File: config.mk
export PLATFORM = asap7
export DESIGN_NAME = fetch_unit
export DESIGN_NICKNAME = d
export VERILOG_FILES = /design/src/rtl/fetch_unit.sv
export SDC_FILE = /design/constraint.sdc
export NUM_CORES = 1
export LEC_CHECK = 0
export BUFFER_PORTS_ARGS = -buffer_cell BUFx2_ASAP7_75t_R
export CAP_MARGIN = 20
export CORE_ASPECT_RATIO = 0.8
export CORE_MARGIN = 2
export CORE_UTILIZATION = 33
export CORNER = BC
export CTS_CLUSTER_SIZE = 16
export DETAILED_ROUTE_END_ITERATION = 6
export GPL_ROUTABILITY_DRIVEN = 1
export PLACE_DENSITY = 0.55
export SYNTH_ARGS = -nofsm -noshare
export SYNTH_HDL_FRONTEND = slang
export SYNTH_SLANG_ARGS = --single-unit
File: constraint.sdc
# times in ps, capacitances in fF
create_clock -name clk -period 220 [get_ports clk]
set_clock_uncertainty 10 [all_clocks]
set_input_delay 11 -clock clk [delete_from_list [all_inputs] [get_ports clk]]
set_output_delay 11 -clock clk [all_outputs]
set_load 0.5 [all_outputs]
File: src/rtl/fetch_unit.sv
// RV32I instruction fetch stage: single-outstanding imem requester
// feeding a 2-entry registered FIFO towards decode.
module fetch_unit #(
    parameter logic [31:0] RESET_PC  = 32'h0000_0000,
    parameter logic [31:0] NOP_INSTR = 32'h0000_0013
) (
    input  logic        clk,
    input  logic        rst_n,
    input  logic        redirect,
    input  logic [31:0] redirect_pc,
    output logic        imem_req,
    output logic [31:0] imem_addr,
    input  logic        imem_gnt,
    input  logic        imem_rvalid,
    input  logic [31:0] imem_rdata,
    output logic [31:0] instr,
    output logic [31:0] pc,
    output logic        instr_valid,
    input  logic        instr_ready
);

    typedef enum logic [1:0] {
        IDLE,
        REQ,
        WAIT,
        DRAIN
    } state_e;

    state_e      state_q, state_d;
    logic [31:0] fetch_pc_q, fetch_pc_d;
    logic [31:0] req_pc_q, req_pc_d;
    logic [1:0]  cnt_q, cnt_d;
    logic [31:0] ins0_q, ins0_d;
    logic [31:0] pc0_q, pc0_d;
    logic [31:0] ins1_q, ins1_d;
    logic [31:0] pc1_q, pc1_d;
    logic        pop;
    logic        push;
    logic [1:0]  cnt_pop;
    logic        unused_bits;

    assign unused_bits = ^redirect_pc[1:0];

    assign pop     = instr_ready & (cnt_q != 2'd0);
    assign push    = (state_q == WAIT) & imem_rvalid & ~redirect;
    assign cnt_pop = cnt_q - {1'b0, pop};

    always_comb begin
        state_d    = state_q;
        fetch_pc_d = fetch_pc_q;
        req_pc_d   = req_pc_q;
        cnt_d      = cnt_q;
        ins0_d     = ins0_q;
        pc0_d      = pc0_q;
        ins1_d     = ins1_q;
        pc1_d      = pc1_q;
        if (redirect) begin
            // Flush only clears the count; pc holds the last head value.
            cnt_d      = 2'd0;
            fetch_pc_d = {redirect_pc[31:2], 2'b00};
            unique case (state_q)
                WAIT:    state_d = imem_rvalid ? REQ : DRAIN;
                DRAIN:   state_d = imem_rvalid ? REQ : DRAIN;
                default: state_d = REQ;
            endcase
        end else begin
            cnt_d = cnt_pop + {1'b0, push};
            if (pop && cnt_q == 2'd2) begin
                ins0_d = ins1_q;
                pc0_d  = pc1_q;
            end
            if (push) begin
                if (cnt_pop == 2'd0) begin
                    ins0_d = imem_rdata;
                    pc0_d  = req_pc_q;
                end else begin
                    ins1_d = imem_rdata;
                    pc1_d  = req_pc_q;
                end
            end
            unique case (state_q)
                IDLE: begin
                    if (cnt_q != 2'd2) state_d = REQ;
                end
                REQ: begin
                    if (imem_gnt) begin
                        req_pc_d   = fetch_pc_q;
                        fetch_pc_d = fetch_pc_q + 32'd4;
                        state_d    = WAIT;
                    end
                end
                WAIT: begin
                    if (imem_rvalid)
                        state_d = (cnt_d == 2'd2) ? IDLE : REQ;
                end
                DRAIN: begin
                    if (imem_rvalid) state_d = REQ;
                end
                default: state_d = IDLE;
            endcase
        end
    end

    always_ff @(posedge clk or negedge rst_n) begin
        if (!rst_n) begin
            state_q    <= IDLE;
            fetch_pc_q <= RESET_PC;
            req_pc_q   <= RESET_PC;
            cnt_q      <= 2'd0;
            ins0_q     <= NOP_INSTR;
            pc0_q      <= RESET_PC;
            ins1_q     <= NOP_INSTR;
            pc1_q      <= RESET_PC;
        end else begin
            state_q    <= state_d;
            fetch_pc_q <= fetch_pc_d;
            req_pc_q   <= req_pc_d;
            cnt_q      <= cnt_d;
            ins0_q     <= ins0_d;
            pc0_q      <= pc0_d;
            ins1_q     <= ins1_d;
            pc1_q      <= pc1_d;
        end
    end

    assign imem_req    = (state_q == REQ);
    assign imem_addr   = fetch_pc_q;
    assign instr_valid = (cnt_q != 2'd0);
    assign instr       = instr_valid ? ins0_q : NOP_INSTR;
    assign pc          = pc0_q;

    a_no_overflow : assert property (
        @(posedge clk) disable iff (!rst_n)
        !(push && cnt_pop == 2'd2)
    );

endmodule

==> impl_metrics.tcl, run 1 <==
set metrics [dict create \
    cp_max_fo 10 \
    antenna_cells 0 \
    drt_pass1_iterations 4 \
    hp-class "input pin to flip-flop" \
    avgSynthCellArea_um2 0.140 \
    power_frac_seq_pct 38.9 \
    swShare_pct 30.1 \
    area_growth_pct 43.8 \
    grt_pass1_vias 10800 \
    io_buffers 163 \
    yosysTopAreaCellShare_pct 51.1 \
    wire_per_inst_um 2.10 \
    grt_setup_unrepaired "yes" \
    num_rows 67 \
    place_area_um2 167 \
    core_region_area_um2 415 \
    setup_viol 24 \
    worst_ep_arrival_time_ps 269 \
    finalNonFillerCells 1853 \
    htreeDepth 4 \
    final_area_um2 202 \
    clkPwrFrac_pct 29.4 \
    period_share_pct 106 \
    clock.fmax_mhz 4310 \
    fin_crit_ps 232 \
    slew_viol_final 0 \
    p_int_mw 3.32 \
    grt_max_degree 49 \
    drt_iter0_markers 248 \
    fin_nets 1776 \
    slew_headroom_pct 69.6 \
    io_pins 168 \
    top_layer "M5" \
    r2r_start "imem_addr[2]" \
    die_h_um 22.4 \
    clk_path_buf_depth 2 \
    syn_area_um2 140 \
    hold_violations 0 \
    synth.most_common_cell "DFFASRHQNx1" \
    setup.worst_path.class "flip-flop to flip-flop" \
    gp_congestion 0.568 \
    peakVddDrop_v 0.00656 \
    startpoint_type "flip-flop" \
    cts.reportedPaths.clkPinSlew_ps 12 \
    grt_first_pass_wirelength_um 5870 \
    wl_m4_um 356 \
    final_util_pct 48.6 \
    ys_seq_area_share_pct 51.1 \
    viasPerCell 6.37 \
    synth_flop_cell "DFFASRHQNx1" \
    synth-seq-cells 189 \
    place.detailed.hpwl_um 2560 \
    wl_m2_um 1520 \
    m3RoutedLength_um 1850 \
    synth_cell_types 28 \
    cts_made_buffers 17 \
    ys_top_cells_by_count "189 x DFFASRHQNx1, 161 x INVx1, 152 x AO21x1" \
    drive_above_1_share_pct 47.5 \
    clock_latency_ps 63 \
    ys_top_cells_by_area "DFFASRHQNx1 51%, AO21x1 9.5%, NAND2x1 6.0%" \
    syn_inst 1000 \
    grt_usage_pct 7.61 \
    total_leakage_power_nw 111 \
    max_cap_viol_count 0 \
    dieArea_um2 607 \
    hold_path_startpoint "instr_ready" \
    initial_core_util_pct 33.8 \
    switchingPower_mw 1.43 \
    cp-end-kind "flip-flop" \
    drc_errors 0 \
    finalWorstSetupSlack_ps -12.2 \
    drt_wl_total_um 3880 \
    yosysTopAreaCell "DFFASRHQNx1" \
    ys_warn_count 1 \
    critPathRequiredTime_ps 256 \
    p_per_area_nw_per_um2 23600 \
    violations "setup timing" \
    die_w_um 27.0 \
    critPathLaunch "imem_addr[2]" \
    cts_sinks 189 \
    status "finished with violations" \
    drt.antenna.violating_nets 0 \
    comb_power_share_pct 31.7 \
    cts_root_buf "BUFx8" \
    grt-ovfl-total 0 \
    cts_tree "done" \
    synthArstFlopShare_pct 100 \
    worst_slew_pin_slew_ps 97.1 \
    place_inst 1485 \
    setup_tns_ps -84.0 \
    via_count 11800 \
]
## path summary, 6_finish.rpt
path | endpoint | slack, ps | depth (start not counted)
worst max-delay path | imem_addr[26] | -12 | 6
worst min-delay path | cnt_q[1] | 4 | 6
worst max register to register | imem_addr[26] | -12 | 6
worst min register to register | pc[28] | 28 | 1
max in group asynchronous | req_pc_q[6] | 123 | 6
min in group asynchronous | pc1_q[28] | 6 | 5
## worst max-delay path, stage by stage (launching register included)
cell and delay [ps]:
DFFASRHQNx1 42, OR5x1 44, OR5x1 34, BUFx6f 18
OR5x1 34, XNOR2x2 22, AO21x1 13
## routing by layer
metal  global-route usage [%]  up-vias
M1                          -     4461
M4                       2.44      142
M6                          0        0
M3                       15.1      671
M5                       2.40        0
M7                          0        -
M2                       17.3     6535
## sequential cells by signal, indices dropped and copies added, names as in the netlist
| signal | flops |
|---|---|
| cnt_q | 2 |
| imem_addr | 30 |
| ins0_q | 32 |
| ins1_q | 32 |
| pc | 31 |
| pc1_q | 30 |
| req_pc_q | 30 |
| state_q | 2 |
## layout make-up
type	count	area [um2]
inverter	161	7.07
fill	2184	213
tap	134	3.91
sequential	189	71.6
multi-input combinational	579	56.6
clock inverter	13	1.65
tie	191	8.35
clock buffer	19	5.77
timing repair buffer	567	46.7
## stage by stage
step	total power, mW	hold slack (ps)	worst slack (ps)
2_1_floorplan	2.88	-24.8	-16.0
3_3_place_gp	3.24	6.23	-12.4
3_5_place_dp	3.25	6.14	-13.5
4_1_cts	4.78	0.129	-10.7
5_1_grt	4.92	2.24	-17.0
6_report	4.75	4.20	-12.2
## power groups by stage
stage | clock network (mW) | logic (mW) | registers, mW
finish | 1.40 | 1.51 | 1.85
detailed placement | 0 | 1.37 | 1.87
global route | 1.46 | 1.59 | 1.87
global placement | 0 | 1.37 | 1.87
CTS | 1.41 | 1.51 | 1.85
floorplan | 0 | 1.03 | 1.85
## cell families after synthesis
family	synth area share, %
and+or+nand+nor	16.6
other	0.0624
DFF	51.1
buffers and inverters	8.72
xor gates and xnor gates	2.57
AOI/OAI and AO/OA	20.9
## cell usage in the layout, fill, tap and decap left out, types with 3 or more instances in the layout
master | synthesis | routed
AO21x1 | 152 | 152
OAI21x1 | 10 | 10
NOR2x1 | 33 | 33
OA211x2 | 64 | 64
BUFx2 | 68 | 462
INVx1 | 161 | 159
OA21x2 | 61 | 61
DFFASRHQNx1 | 189 | 189
OR2x2 | 4 | 4
OR3x1 | 23 | 22
XNOR2x1 | 5 | 5
BUFx12f | 0 | 6
INVx3 | 0 | 3
AND3x1 | 10 | 9
AND2x2 | 60 | 59
INVx5 | 0 | 6
BUFx3 | 1 | 69
TIEHIx1 | 1 | 189
NAND2x1 | 97 | 97
OR4x1 | 21 | 20
BUFx16f | 0 | 19
AOI21x1 | 5 | 5
BUFx6f | 1 | 23
OR5x1 | 8 | 7
XNOR2x2 | 17 | 17
## timing repair
item / 4_1_cts / 5_1_grt
resized for setup: 5 / 19
gates cloned: 0 / 5
endpoints found under the hold margin: 288 / 3
hold buffers: 302 / 3
pin swaps: 6 / 11
endpoints found under the setup margin: 47 / 87
setup buffers: 8 / 18
(Power assumes the default switching activity.)
==> inputs of run 2 (changes only) <==
--- a/config.mk
+++ b/config.mk
@@ -15,6 +15,8 @@
 export DETAILED_ROUTE_END_ITERATION = 6
 export GPL_ROUTABILITY_DRIVEN = 1
 export PLACE_DENSITY = 0.55
+export SETUP_SLACK_MARGIN = 30.0
+export SKIP_CTS_REPAIR_TIMING = 1
 export SYNTH_ARGS = -nofsm -noshare
 export SYNTH_HDL_FRONTEND = slang
 export SYNTH_SLANG_ARGS = --single-unit
==> run 2 against run 1 <==
The run still ends with setup timing unresolved; hold slack got worse by 3.0 ps; sequential share of layout area decreased by 2.0 points; cell area increased by 6.1%; flip-flop and latch count unchanged; largest power group unchanged; global-route usage is 0.62 points lower.
==> impl_metrics.tcl, run 2 (synthesis results as in run 1) <==
set metrics [dict create \
    status "finished with violations" \
    violations "setup timing" \
    crit_path_end "imem_addr[27]" \
    clk_path_buf_depth 2 \
    core_region_area_um2 415 \
    num_rows 67 \
    m3RoutedLength_um 2070 \
    cts_sinks 189 \
    slew_viol_final 0 \
    grt-ovfl-total 0 \
    final_common_cell "BUFx2" \
    slew_headroom_pct 61.9 \
    drt_wl_total_um 4330 \
    layout_common_cells "424 x BUFx2, 189 x DFFASRHQNx1, 189 x TIEHIx1, 154 x INVx1, 151 x AO21x1" \
    cts.reportedPaths.clkPinSlew_ps 11 \
    grt_max_degree 45 \
    gp_congestion 0.564 \
    cpLargestDelayFamily "simple AND/OR/NAND/NOR gates" \
    regToRegSetupSlack_ps -19 \
    drive_above_1_share_pct 51.0 \
    drt_pass1_iterations 4 \
    worst_r2r_path_depth 6 \
    period_share_pct 109 \
    cts_root_buf "BUFx8" \
    cts_made_buffers 17 \
    place.detailed.hpwl_um 2590 \
    worst_ep_arrival_time_ps 274 \
    io_pins 168 \
    clock_latency_ps 62 \
    setup.worst_path.class "flip-flop to flip-flop" \
    crit_slowest_cell "OR5x1" \
    startpoint_type "flip-flop" \
    top_usage_layer "M2" \
    die_h_um 22.4 \
    worstPathCellList "OR5x1 -> BUFx3 -> OR5x1 -> OR4x1 -> XNOR2x2 -> AO21x1" \
    via_count 12400 \
    drc_errors 0 \
    worst_slew_pin_slew_ps 122 \
    use_m3_pct 13.2 \
    final_util_pct 51.5 \
    total_leakage_power_nw 131 \
    rr_endpoint "imem_addr[27]" \
    dieArea_um2 607 \
    hold_slack_ps 1.23 \
    area_growth_pct 52.5 \
    finalWorstSetupSlack_ps -19.1 \
    peakVddDrop_v 0.00831 \
    drt_iter0_markers 285 \
    clock.fmax_mhz 4180 \
    grt_pass1_vias 9341 \
    cp.depth 6 \
    initial_core_util_pct 33.8 \
    max_cap_viol_count 0 \
    io_buffers 163 \
    m4_usage_pct 2.68 \
    path_common_cell "OR5x1" \
    fin_nets 1816 \
    setup_viol 51 \
    drt.antenna.violating_nets 0 \
    antenna_cells 0 \
    cts_tree "done" \
    grt_util_m2_pct 16.1 \
    hold_violations 0 \
    fin_crit_ps 239 \
    critPathBufInv 1 \
    viasPerCell 6.56 \
    wl_m4_um 455 \
    die_w_um 27.0 \
    critPathRequiredTime_ps 255 \
    wl_m2_um 1650 \
    cp-end-kind "flip-flop" \
    grt_setup_unrepaired "yes" \
    htreeDepth 4 \
    max_stage_delay_ps 44 \
    grt_first_pass_wirelength_um 5350 \
    wire_per_inst_um 2.29 \
    critPathLaunch "imem_addr[2]" \
    r2r_start "imem_addr[2]" \
    hp-class "input pin to asynchronous set/reset pin" \
    p_per_area_nw_per_um2 22700 \
    cp_max_fo 5 \
    grt_usage_pct 6.99 \
]
run 2: cell count changes in the layout (fill, tap and decap cells not counted), moves of 5 or more:
| cell | change |
|---|---|
| NAND2x2 | +14 |
| NOR2x1 | -20 |
| INVx1 | -5 |
| AND2x4 | +28 |
| NOR2x2 | +20 |
| AND2x2 | -28 |
| NAND2x1 | -14 |
| BUFx6f | +33 |
| BUFx2 | -38 |
| BUFx4f | +7 |
| BUFx12f | +15 |
| BUFx3 | +22 |
| INVx5 | -5 |
run 2: through the flow:
| stage | cells | TNS, ps | setup slack (ps) | power, mW | cell area (um2) |
|---|---|---|---|---|---|
| final | 1890 | -334 | -19.1 | 4.87 | 214 |
| after global routing | 1890 | -715 | -23.1 | 5.01 | 214 |
| after CTS | 1520 | -791 | -27.9 | 4.66 | 174 |
| after detailed placement | 1491 | -107 | -14.6 | 3.26 | 167 |
| after global placement | 1491 | -96.1 | -14.0 | 3.26 | 167 |
| after floorplan | 1189 | -115 | -16.0 | 2.90 | 150 |
run 2: power breakdown:
part / switching (mW) / total, mW / internal (mW) / leakage, nW
logic: 0.585 / 1.57 / 0.985 / 103
registers: 0.310 / 1.90 / 1.59 / 21.7
clock network: 0.534 / 1.40 / 0.867 / 6.83
run 2: layout make-up:
type / count / area [um2]
fillers: 2112 / 201
flip-flops and latches: 189 / 71.6
multi-input cells: 581 / 60.8
repair buffers: 605 / 55.0
tie cells: 191 / 8.35
inverters: 161 / 7.20
clock buffers: 25 / 6.68
well taps: 134 / 3.91
clock inverters: 4 / 0.321
run 2: worst register-to-register path: stages, from the launching register on:
cell and delay [ps]:
DFFASRHQNx1 42, OR5x1 43, BUFx3 19, OR5x1 44, OR4x1 32, XNOR2x2 21
AO21x1 13
run 2: worst min path at each step:
stage / from / end / slack (ps)
finish: rst_n / ins0_q[14] / 1
global route: redirect_pc[7] / imem_addr[7] / 0.06
CTS: rst_n / ins0_q[13] / -52
detailed placement: rst_n / ins0_q[13] / 15
global placement: redirect_pc[15] / imem_addr[15] / 16
floorplan: rst_n / ins0_q[0] / -25
run 2: metal layers:
| metal | vias to the layer above | part of all wire, % |
|---|---|---|
| M1 | 4544 | - |
| M2 | 6865 | 38 |
| M3 | 833 | 48 |
| M4 | 147 | 11 |
| M5 | 6 | 3.6 |
| M6 | 4 | 0 |
| M7 | - | 0.092 |
